**src/rtl/record_stream_fifo.sv**
```systemverilog
// Word-to-record FIFO: packs WORD_SIZE words into RECORD_WORDS-word records behind a registered output.
// Latency: the record-completing word accepted at edge N shows on out_valid after edge N+1 (output empty or draining).
// Backpressure: in_ready drops when storage holds DEPTH words; out_ready stalls the registered record.
module record_stream_fifo #(
  parameter int WORD_SIZE         = 8,
  parameter int RECORD_WORDS      = 16,
  parameter int SLOTS             = 8,
  parameter int ALMOST_FULL_WORDS = 8,
  localparam int RECORD_BITS      = WORD_SIZE * RECORD_WORDS,
  localparam int DEPTH            = SLOTS * RECORD_WORDS,
  localparam int PW               = $clog2(DEPTH)
) (
  input  logic                   clk,
  input  logic                   rst,
  input  logic                   in_valid,
  output logic                   in_ready,
  input  logic [WORD_SIZE-1:0]   in_data,
  input  logic                   in_abort,
  input  logic                   flush,
  output logic                   out_valid,
  input  logic                   out_ready,
  output logic [RECORD_BITS-1:0] out_data,
  output logic [PW:0]            used_words,
  output logic [PW:0]            records,
  output logic                   almost_full
);

  // Shift that turns a word count into a record count.
  localparam int RSH = $clog2(RECORD_WORDS);

  // Pointer-width constants so every compare and add is width-matched.
  localparam logic [PW:0] L_DEPTH = (PW+1)'(DEPTH);
  localparam logic [PW:0] L_REC   = (PW+1)'(RECORD_WORDS);
  localparam logic [PW:0] L_AF    = (PW+1)'(ALMOST_FULL_WORDS);
  localparam logic [PW:0] L_ONE   = (PW+1)'(1);

  // Pointers carry one extra wrap bit so full (DEPTH) and empty (0) are distinct.
  logic [PW:0]            r_wr_pos;
  logic [PW:0]            r_commit_pos;
  logic [PW:0]            r_rd_pos;
  logic                   r_out_valid;
  logic [RECORD_BITS-1:0] r_out_data;
  logic [WORD_SIZE-1:0]   r_mem [DEPTH];

  logic [PW:0]            w_used;
  logic [PW:0]            w_partial;
  logic [PW:0]            w_stored;
  logic [PW-1:0]          w_wr_idx;
  logic [PW-1:0]          w_rd_idx;
  logic                   w_in_ready;
  logic                   w_accept;
  logic                   w_commit;
  logic                   w_load;
  logic [RECORD_BITS-1:0] w_rec;

  // Occupancy terms are pure functions of registers, so no input reaches used_words/records.
  assign w_used    = r_wr_pos - r_rd_pos;
  assign w_partial = r_wr_pos - r_commit_pos;
  assign w_stored  = r_commit_pos - r_rd_pos;
  assign w_wr_idx  = r_wr_pos[PW-1:0];
  assign w_rd_idx  = r_rd_pos[PW-1:0];

  // Abort and flush both win over a write in the same cycle, so they also block acceptance.
  assign w_in_ready = !rst && !flush && !in_abort && (w_used != L_DEPTH);
  assign w_accept   = in_valid && w_in_ready;

  // The word that fills the partial record to RECORD_WORDS commits it on the same edge.
  assign w_commit = w_accept && (w_partial == (L_REC - L_ONE));

  // Refill the output register whenever a committed record waits and the slot is free or draining.
  assign w_load = (r_commit_pos != r_rd_pos) && (!r_out_valid || out_ready);

  // Gather the record at read_pos; read_pos is record aligned, so the slice never wraps.
  always_comb begin
    w_rec = '0;
    for (int k = 0; k < RECORD_WORDS; k++) begin
      w_rec[k*WORD_SIZE +: WORD_SIZE] = r_mem[w_rd_idx + PW'(k)];
    end
  end

  // Word storage: written only on an accepted word, never cleared (pointers define validity).
  always_ff @(posedge clk) begin
    if (w_accept) begin
      r_mem[w_wr_idx] <= in_data;
    end
  end

  // Pointer update: reset/flush clear, abort rewinds to the last commit, else accept/commit/load advance.
  always_ff @(posedge clk) begin
    if (rst || flush) begin
      r_wr_pos     <= '0;
      r_commit_pos <= '0;
      r_rd_pos     <= '0;
    end else begin
      if (in_abort) begin
        r_wr_pos <= r_commit_pos;
      end else if (w_accept) begin
        r_wr_pos <= r_wr_pos + L_ONE;
        if (w_commit) begin
          r_commit_pos <= r_commit_pos + L_REC;
        end
      end
      if (w_load) begin
        r_rd_pos <= r_rd_pos + L_REC;
      end
    end
  end

  // Show-ahead output register: load a whole record, or go empty when drained with nothing behind it.
  always_ff @(posedge clk) begin
    if (rst || flush) begin
      r_out_valid <= 1'b0;
      r_out_data  <= '0;
    end else if (w_load) begin
      r_out_valid <= 1'b1;
      r_out_data  <= w_rec;
    end else if (r_out_valid && out_ready) begin
      r_out_valid <= 1'b0;
    end
  end

  assign in_ready    = w_in_ready;
  assign out_valid   = r_out_valid;
  assign out_data    = r_out_data;
  assign used_words  = w_used;
  assign records     = (w_stored >> RSH) + {{PW{1'b0}}, r_out_valid};
  assign almost_full = (L_DEPTH - w_used) <= L_AF;

endmodule
```
**config.mk**
```make
export PLATFORM = ihp-sg13g2
export DESIGN_NAME = record_stream_fifo
export DESIGN_NICKNAME = d
export VERILOG_FILES = /design/src/rtl/record_stream_fifo.sv
export SDC_FILE = /design/constraint.sdc
export NUM_CORES = 1
export LEC_CHECK = 0
export BUFFER_PORTS_ARGS = -buffer_cell sg13g2_buf_4
export CORE_UTILIZATION = 50
export DETAILED_ROUTE_END_ITERATION = 7
export PLACE_DENSITY = 0.68
export SLEW_MARGIN = 20
export SYNTH_ARGS = -nofsm -noshare
export SYNTH_HDL_FRONTEND = slang
export SYNTH_SLANG_ARGS = --single-unit
```
**constraint.sdc**
```tcl
create_clock -name clk -period 2.8 [get_ports clk]
set_input_delay 0 -clock clk [delete_from_list [all_inputs] [get_ports clk]]
set_output_delay 0 -clock clk [all_outputs]
set_load 0.05 [all_outputs]
```
==> run metrics, run 1 <==
ratio of total power to cell area 334 nW/um^2; Net Sw Frac 0.144; DR WL/cell 34.4 microns; Seq/Total Area, Yosys 0.580; Pre-antenna DRT Iters 5; switching power 5.69 mW; Startpoint Class flip-flop; YS warnings 1; initial antenna violation count 2; share of post-route cells with drive strength above 1 0.0769; Reg clk slew, reported paths 30 ps; Core Box Area 196000 sq um; placed cell area 108000 sq um; vias in the first global route 34600; RSZ-0062 raised after global routing false; mapped cell area 98700 sq um; vias per cell 5.87; DRT antenna net count 0; Die Span Y 479 microns; Slew @ Worst Pin 688 ps; delay-heaviest family, CP buffers and inverters; Peak VDD IR 9.27 mV; Initial Util 0.503; count of cells resized by post-cts repair 0; Starting DRT DRC Count 1431; Syn Inst Count 3845; most frequent cells in the layout dfrbpq_1 (1169), tiehi (1169), mux2_1 (1027); GP Congestion 0.463; setup_tns 0 ps; Worst Path Buf+Inv 3; global-route wire length before repair 275000 microns; Clock Power Share 0.409; largest net degree at the start of global routing 17; worst-path cell chain nor2b_1 -> nand3_1 -> buf_1 -> buf_1 -> nor2_1 -> buf_1 -> mux2_1; Final Setup Violations 0; Int Pwr 33.7 mW; Metal3 wire len 85600 microns; Post-route DRC 0; CP Max Fanout 8; wirelength, routed 187000 microns; CP endpoint kind flip-flop; Fin. Hold Viols 0; max cap viols 0; Antenna Cells 0; FF-to-FF setup slack 600 ps; die area 230000 sq um; DR WL Metal4 2380 microns; total track usage 0.104; Fill cells 9259; Avg Inst Size Synth 25.7 sq um; Seq pwr share 0.576; die width 479 microns; CTS Buffer Depth 4; worst r2r src r_wr_pos[1]$_SDFFE_PP0P_; Rel. slew slack 0.725; Crit. Startpoint r_wr_pos[1]$_SDFFE_PP0P_; Post-CTS Setup Repair Bufs 0; Comb pwr share 0.015; CP required 3090 ps; max-fanout violation count 1; crit-path max cell delay 350 ps; Worst Clk Skew 14.3 ps; Tap Cells 0; routed length on Metal2 99000 microns; Hold Crit Start rst; TritonCTS Buffers 196; Final Slew Violations 0; Final Cell Area 118000 sq um; failing checks fanout limit; HP Class input pin to flip-flop; Port Buf Inserts 157; LEAKAGE 5690 nW; P&R area growth vs syn 19.5%; clock sinks 1169; Root Driver buf_16; Hold Buf Count CTS 14; # nets final 5434; I/O pins 161; most frequent CP cell buf_1; worst setup path class flip-flop to flip-flop; total number of vias 31900; H-tree lvl count 5; final worst path period need 2200 ps; Synth Register Bits 1169; Tcrit/Tclk final 0.784; status complete, but fails checks; grt total ovfl 0; critical path arrival 2490 ps; hpwl dp 139000 microns; Clock Latency Late Sink 420 ps; f_max 456 MHz; Std-Cell Rows 117; CTS tree built; Distinct cells, synth 35; Crit-path slowest cell buf_1
## final timing paths
check	endpoint	cells after the start
worst min register to register	r_mem[17][1]$_DFFE_PP_	1
worst min-delay path	r_wr_pos[3]$_SDFFE_PP0P_	5
worst max register to register	r_mem[102][0]$_DFFE_PP_	7
worst max-delay path	r_mem[102][0]$_DFFE_PP_	7
## routing by layer
| metal | up-vias | global-route usage | part of all wire |
|---|---|---|---|
| Metal2 | 14800 | 0.246 | 0.53 |
| Metal3 | 305 | 0.174 | 0.46 |
| Metal1 | 16800 | - | - |
| Metal4 | 4 | 0.000974 | 0.013 |
| Metal5 | - | 0 | 0.00024 |
## cell usage after synthesis (all sizes together)
master / number / share of area
a21o: 4 / 0.00051
a21oi: 135 / 0.012
and2: 7 / 0.00064
and3: 5 / 0.00064
and4: 1 / 0.00015
buf: 451 / 0.050
dfrbpq: 1169 / 0.58
inv: 6 / 0.00033
mux2: 1027 / 0.19
mux4: 256 / 0.099
nand2: 162 / 0.012
nand2b: 33 / 0.0032
nand3: 14 / 0.0013
nand3b: 1 / 0.00013
nand4: 6 / 0.00066
nor2: 240 / 0.018
nor2b: 139 / 0.013
nor3: 12 / 0.0015
nor4: 2 / 0.00033
o21ai: 138 / 0.013
or2: 6 / 0.00055
tiehi: 1 / 0.000074
tielo: 1 / 0.000074
xnor2: 15 / 0.0022
xor2: 14 / 0.0021
## worst reg2reg max path: cells and delay by family, from the launching register on
kind | cells | stage delay, ps
buf+inv | 3 | 780
mux | 1 | 240
simple gates | 3 | 710
flops | 1 | 330
## state kept, by name, summed over array words and instances, names as in the netlist
register      cells
r_mem          1024
out_data        128
r_wr_pos          8
r_rd_pos          4
r_commit_pos      4
out_valid         1
## cell families (layout without fill, tap and decap cells)
logic type,count (synthesis),count (layout),share of synthesized area
buf+inv,457,875,0.0502
flops,1169,1169,0.580
xor+xnor,29,29,0.00427
other cells,2,1172,0.000147
simple gates,628,628,0.0517
compound gates,277,277,0.0257
mux,1283,1283,0.288
## power by group through the flow
stage | sequential (mW) | clock [mW] | combinational, mW
floorplan | 22.9 | 0 | 0.398
global placement | 22.9 | 0 | 0.553
detailed placement | 22.9 | 0 | 0.555
CTS | 22.7 | 16.2 | 0.569
global route | 22.7 | 16.8 | 0.672
finish | 22.7 | 16.1 | 0.594
## cell type report
| cell class | instances | area, sq um | area share |
|---|---|---|---|
| inverter | 6 | 32.7 | 0.000277 |
| clock inverter | 1 | 5.44 | 0.0000462 |
| sequential | 1169 | 57300 | 0.486 |
| multi-input combinational | 2217 | 36400 | 0.309 |
| tie | 1172 | 8510 | 0.0721 |
| clock buffer | 210 | 9530 | 0.0808 |
| timing repair buffer | 658 | 6140 | 0.0520 |
## through the flow
step	total power, mW	setup WS, ps	util	hold slack [ps]	std cells
after floorplan	23.3	1290	-	120	5015
after global placement	23.4	518	0.551	242	5208
after detailed placement	23.4	551	0.551	247	5208
after CTS	39.5	564	0.601	1.47	5433
after global routing	40.2	425	0.601	7.25	5433
final	39.4	605	0.601	98.7	5433
Note: power is estimated with default switching activity, not from simulation.
==> run 2, diff against run 1 <==
==> constraint.sdc (replaced) <==
create_clock -name clk -period 2.2 [get_ports clk]
set_input_delay 0 -clock clk [delete_from_list [all_inputs] [get_ports clk]]
set_output_delay 0 -clock clk [all_outputs]
set_load 0.05 [all_outputs]
==> run metrics, run 2 (synthesis results as in run 1) <==
status complete, but fails checks; failing checks fanout limit; count of cells resized by post-cts repair 0; Crit-path slowest cell dlygate4sd3_1; Pre-antenna DRT Iters 5; Worst Clk Skew 8.06 ps; worst-path cell chain dlygate4sd3_1 -> buf_4 -> nor2_2 -> dlygate4sd3_1 -> nand2b_1 -> nor2_2 -> nand2_2 -> buf_1 -> nor3_2 -> mux2_1; CP Max Fanout 8; Clock Power Share 0.409; CTS tree built; final setup margin 103 ps; die area 230000 sq um; Top reg by flops r_mem; initial antenna violation count 0; vias in the first global route 35300; Core Box Area 196000 sq um; Reg clk slew, reported paths 20 ps; max-fanout violation count 3; Root Driver buf_16; vias per cell 5.87; Final Setup Violations 0; Final Slew Violations 0; setup_tns 0 ps; Peak VDD IR 24.7 mV; Hold WS 234 ps; total track usage 0.105; DRT antenna net count 0; RSZ-0062 raised after global routing false; Fin. Hold Viols 0; Final Cell Area 119000 sq um; Clock Latency Late Sink 420 ps; worst setup path class input pin to flip-flop; placed cell area 109000 sq um; largest net degree at the start of global routing 17; Tcrit/Tclk final 0.953; critical path arrival 2390 ps; CP required 2490 ps; Die Span Y 479 microns; hpwl dp 140000 microns; final worst path period need 2100 ps; I/O pins 161; global-route wire length before repair 278000 microns; share of post-route cells with drive strength above 1 0.0887; Tap Cells 0; Starting DRT DRC Count 1370; Seq pwr share 0.576; Crit. Startpoint rst; Rel. slew slack 0.726; CP endpoint kind flip-flop; switching power 7.26 mW; die width 479 microns; Std-Cell Rows 117; Post-route DRC 0; TritonCTS Buffers 196; ratio of total power to cell area 423 nW/um^2; H-tree lvl count 5; Startpoint Class input pin; max cap viols 0; clock sinks 1169; Place WS 256 ps; total number of vias 32300; Net Sw Frac 0.145; Worst Path Buf+Inv 4; CTS Buffer Depth 4; Int Pwr 42.9 mW; total power 50.2 mW; f_max 477 MHz; worst r2r src r_rd_pos[4]$_SDFFE_PP0P_; DR WL/cell 34.2 microns; Port Buf Inserts 157; wirelength, routed 188000 microns; GP Congestion 0.458; grt total ovfl 0; HP Class input pin to flip-flop; Slew @ Worst Pin 687 ps; Initial Util 0.503; delay-heaviest family, CP buffers and inverters; max reg flops 1024; P&R area growth vs syn 20.2%; # nets final 5501; LEAKAGE 5660 nW; Hold Crit Start in_data[3]; most frequent cells in the layout dfrbpq_1 (1169), tiehi (1169), mux2_1 (1027); crit-path max cell delay 470 ps; Comb pwr share 0.015
## run 2: changes by cell type in the layout (fill, tap and decap cells not counted), sizes merged
cell | previous run | this run
dlygate4sd3 | 14 | 15
antennanp | 0 | 5
buf | 854 | 920
## run 2: layout make-up
cell class | count | area [sq um]
Multi-Input combinational cell | 2217 | 36400
Timing Repair Buffer | 725 | 6810
Clock buffer | 210 | 9530
Inverter | 6 | 32.7
Fill cell | 9241 | 77500
Sequential cell | 1169 | 57300
Clock inverter | 1 | 5.44
Tie cell | 1172 | 8510
Antenna cell | 5 | 27.2
## run 2: worst reg2reg max path, stage by stage, from the launching register on
cell and delay, ps:
dfrbpq_1 310, buf_2 240, buf_1 240, buf_2 280
mux4_1 290, nor2b_1 80, a21oi_1 150, nand2_1 90
o21ai_1 50, nor2_1 50
## run 2: per-layer routing
| layer | track usage | vias up | routed length [microns] | share of wire |
|---|---|---|---|---|
| Metal5 | 0.0000888 | - | 69 | 0.00037 |
| Metal4 | 0.00123 | 4 | 2970 | 0.016 |
| Metal3 | 0.175 | 339 | 85800 | 0.46 |
| Metal2 | 0.248 | 15100 | 99400 | 0.53 |
| Metal1 | - | 16900 | - | - |
## run 2: per-stage QoR
stage / std cells / util
after floorplan: 5015 / -
after global placement: 5273 / 0.555
after detailed placement: 5273 / 0.555
after CTS: 5499 / 0.605
after global routing: 5500 / 0.605
final: 5505 / 0.605
## run 2: power by group through the flow
stage	clock network [mW]	registers, mW	logic (mW)
after floorplan	0	29.1	0.506
after global routing	21.4	28.9	0.875
final	20.5	28.9	0.768
after detailed placement	0	29.1	0.718
after CTS	20.6	28.9	0.739
after global placement	0	29.1	0.715
## run 2: worst paths after layout
check | slack, ps | to | depth (start not counted)
max | 100 | r_mem[112][7]$_DFFE_PP_ | 10
max reg2reg | 300 | out_data[91]$_SDFFE_PP0P_ | 9
min | 230 | r_mem[110][3]$_DFFE_PP_ | 3
min reg2reg | 310 | r_mem[108][1]$_DFFE_PP_ | 1
## run 2: timing repair
item,in CTS,in global routing
hold endpoints to repair,173,0
setup endpoints to repair,0,1
setup buffers,0,1
hold buffers,15,0
==> run 3, diff against run 2 <==
--- a/config.mk
+++ b/config.mk
@@ -9,6 +9,7 @@
 export CORE_UTILIZATION = 50
 export DETAILED_ROUTE_END_ITERATION = 7
 export PLACE_DENSITY = 0.68
+export RECOVER_POWER = 50
 export SLEW_MARGIN = 20
 export SYNTH_ARGS = -nofsm -noshare
 export SYNTH_HDL_FRONTEND = slang
==> run metrics, run 3 (synthesis results as in run 1) <==
status complete, but fails checks; failing checks fanout limit; Tcrit/Tclk final 0.956; total number of vias 32400; max cap viols 0; die area 230000 sq um; Worst Clk Skew 8.89 ps; Metal3 usage 0.175; I/O pins 161; Starting DRT DRC Count 1421; Peak VDD IR 24.6 mV; Std-Cell Rows 117; hpwl dp 140000 microns; RSZ-0062 raised after global routing false; CTS tree built; critical path arrival 2400 ps; die width 479 microns; DR WL Metal4 2910 microns; Final Setup Violations 0; CP Max Fanout 8; gr busiest metal Metal2; Final Cell Area 118000 sq um; routed length on Metal2 99200 microns; Rel. slew slack 0.724; Core Box Area 196000 sq um; GP Congestion 0.458; P&R area growth vs syn 19.1%; Register Area 57300 sq um; Die Span Y 479 microns; Net Sw Frac 0.145; Initial Util 0.503; area of the multi-input gates 36400 sq um; placed cell area 109000 sq um; DRT antenna net count 0; CP endpoint kind flip-flop; GR Metal2 Demand/Resource 0.248; HP Class input pin to flip-flop; CTS Buffer Depth 4; Clock Power Share 0.409; clock sinks 1169; ratio of total power to cell area 427 nW/um^2; share of post-route cells with drive strength above 1 0.0575; # nets final 5501; setup_tns 0 ps; max-fanout violation count 3; hold path cells 3; Root Driver buf_16; Post-route DRC 0; Fin. Hold Viols 0; wirelength, routed 188000 microns; Worst Reg-to-Reg Cells 10; most frequent cells in the layout dfrbpq_1 (1169), tiehi (1169), mux2_1 (1027); max reg flops 1024; global-route wire length before repair 278000 microns; DR WL/cell 34.2 microns; vias in the first global route 35300; Top reg by flops r_mem; f_max 475 MHz; final worst path period need 2100 ps; TritonCTS Buffers 196; worst setup path class input pin to flip-flop; Fill cells 9349; Tap Cells 0; switching power 7.26 mW; largest net degree at the start of global routing 17; Comb pwr share 0.015; H-tree lvl count 5; Final Slew Violations 0; Reg clk slew, reported paths 20 ps; Startpoint Class input pin; Metal3 wire len 85800 microns; Port Buf Inserts 157; Clock Latency Late Sink 420 ps; Slew @ Worst Pin 692 ps; CP required 2490 ps; vias per cell 5.89; grt total ovfl 0; Metal4 Track Usage GR 0.00123; count of cells resized by post-cts repair 0; Int Pwr 42.9 mW; Seq pwr share 0.576; LEAKAGE 5680 nW; Pre-antenna DRT Iters 5; initial antenna violation count 0; total track usage 0.105
-- run 3: changes by cell type in the layout (fill, tap and decap cells not counted) --
cell / previous run / this run
a21oi_1: 134 / 135
buf_2: 98 / 67
buf_4: 159 / 20
nor4_2: 1 / 0
buf_1: 448 / 618
a21oi_2: 1 / 0
nor4_1: 1 / 2
-- run 3: final timing paths --
kind	slack, ps	from	to
max	100	rst	r_mem[112][7]$_DFFE_PP_
max reg2reg	250	r_rd_pos[4]$_SDFFE_PP0P_	out_data[124]$_SDFFE_PP0P_
min reg2reg	310	r_mem[108][1]$_DFFE_PP_	r_mem[108][1]$_DFFE_PP_
min	240	in_data[3]	r_mem[110][3]$_DFFE_PP_
-- run 3: layer usage --
metal	up-vias	share of wire
Metal5	-	0.00055
Metal4	9	0.015
Metal3	349	0.46
Metal2	15100	0.53
Metal1	16900	-
-- run 3: area by class of cell --
type	count	share of cell area
diodes	5	0.000232
clock buffers	210	0.0810
clock inverters	1	0.0000463
inverters	6	0.000278
multi-input cells	2217	0.310
flip-flops and latches	1169	0.487
tie cells	1172	0.0724
repair buffers	725	0.0489
-- run 3: repair_timing --
action,4_1_cts,5_1_grt
setup buffers,0,1
hold buffers,15,0
setup endpoints to repair,0,1
hold endpoints to repair,173,0
-- run 3: power groups by stage --
stage	combinational [mW]	sequential, mW	clock, mW
2_1_floorplan	0.506	29.1	0
4_1_cts	0.739	28.9	20.6
5_1_grt	0.874	28.9	21.4
6_report	0.767	28.9	20.5
3_3_place_gp	0.715	29.1	0
3_5_place_dp	0.718	29.1	0
-- run 3: worst max-delay path, stage by stage --
cell and delay (ps):
dlygate4sd3_1 360, buf_4 80, nor2_2 90, dlygate4sd3_1 470
nand2b_1 120, nor2_2 140, nand2_2 190, buf_1 190
nor3_2 470, mux2_1 270
-- run 3: per-stage QoR --
step	hold slack (ps)	setup WS, ps	instances	utilization	power [mW]
floorplan	120	694	5015	-	29.6
global placement	235	272	5273	0.555	29.9
detailed placement	239	256	5273	0.555	29.9
CTS	144	101	5499	0.605	50.3
global route	144	61.6	5500	0.599	51.2
finish	239	96.1	5505	0.599	50.2
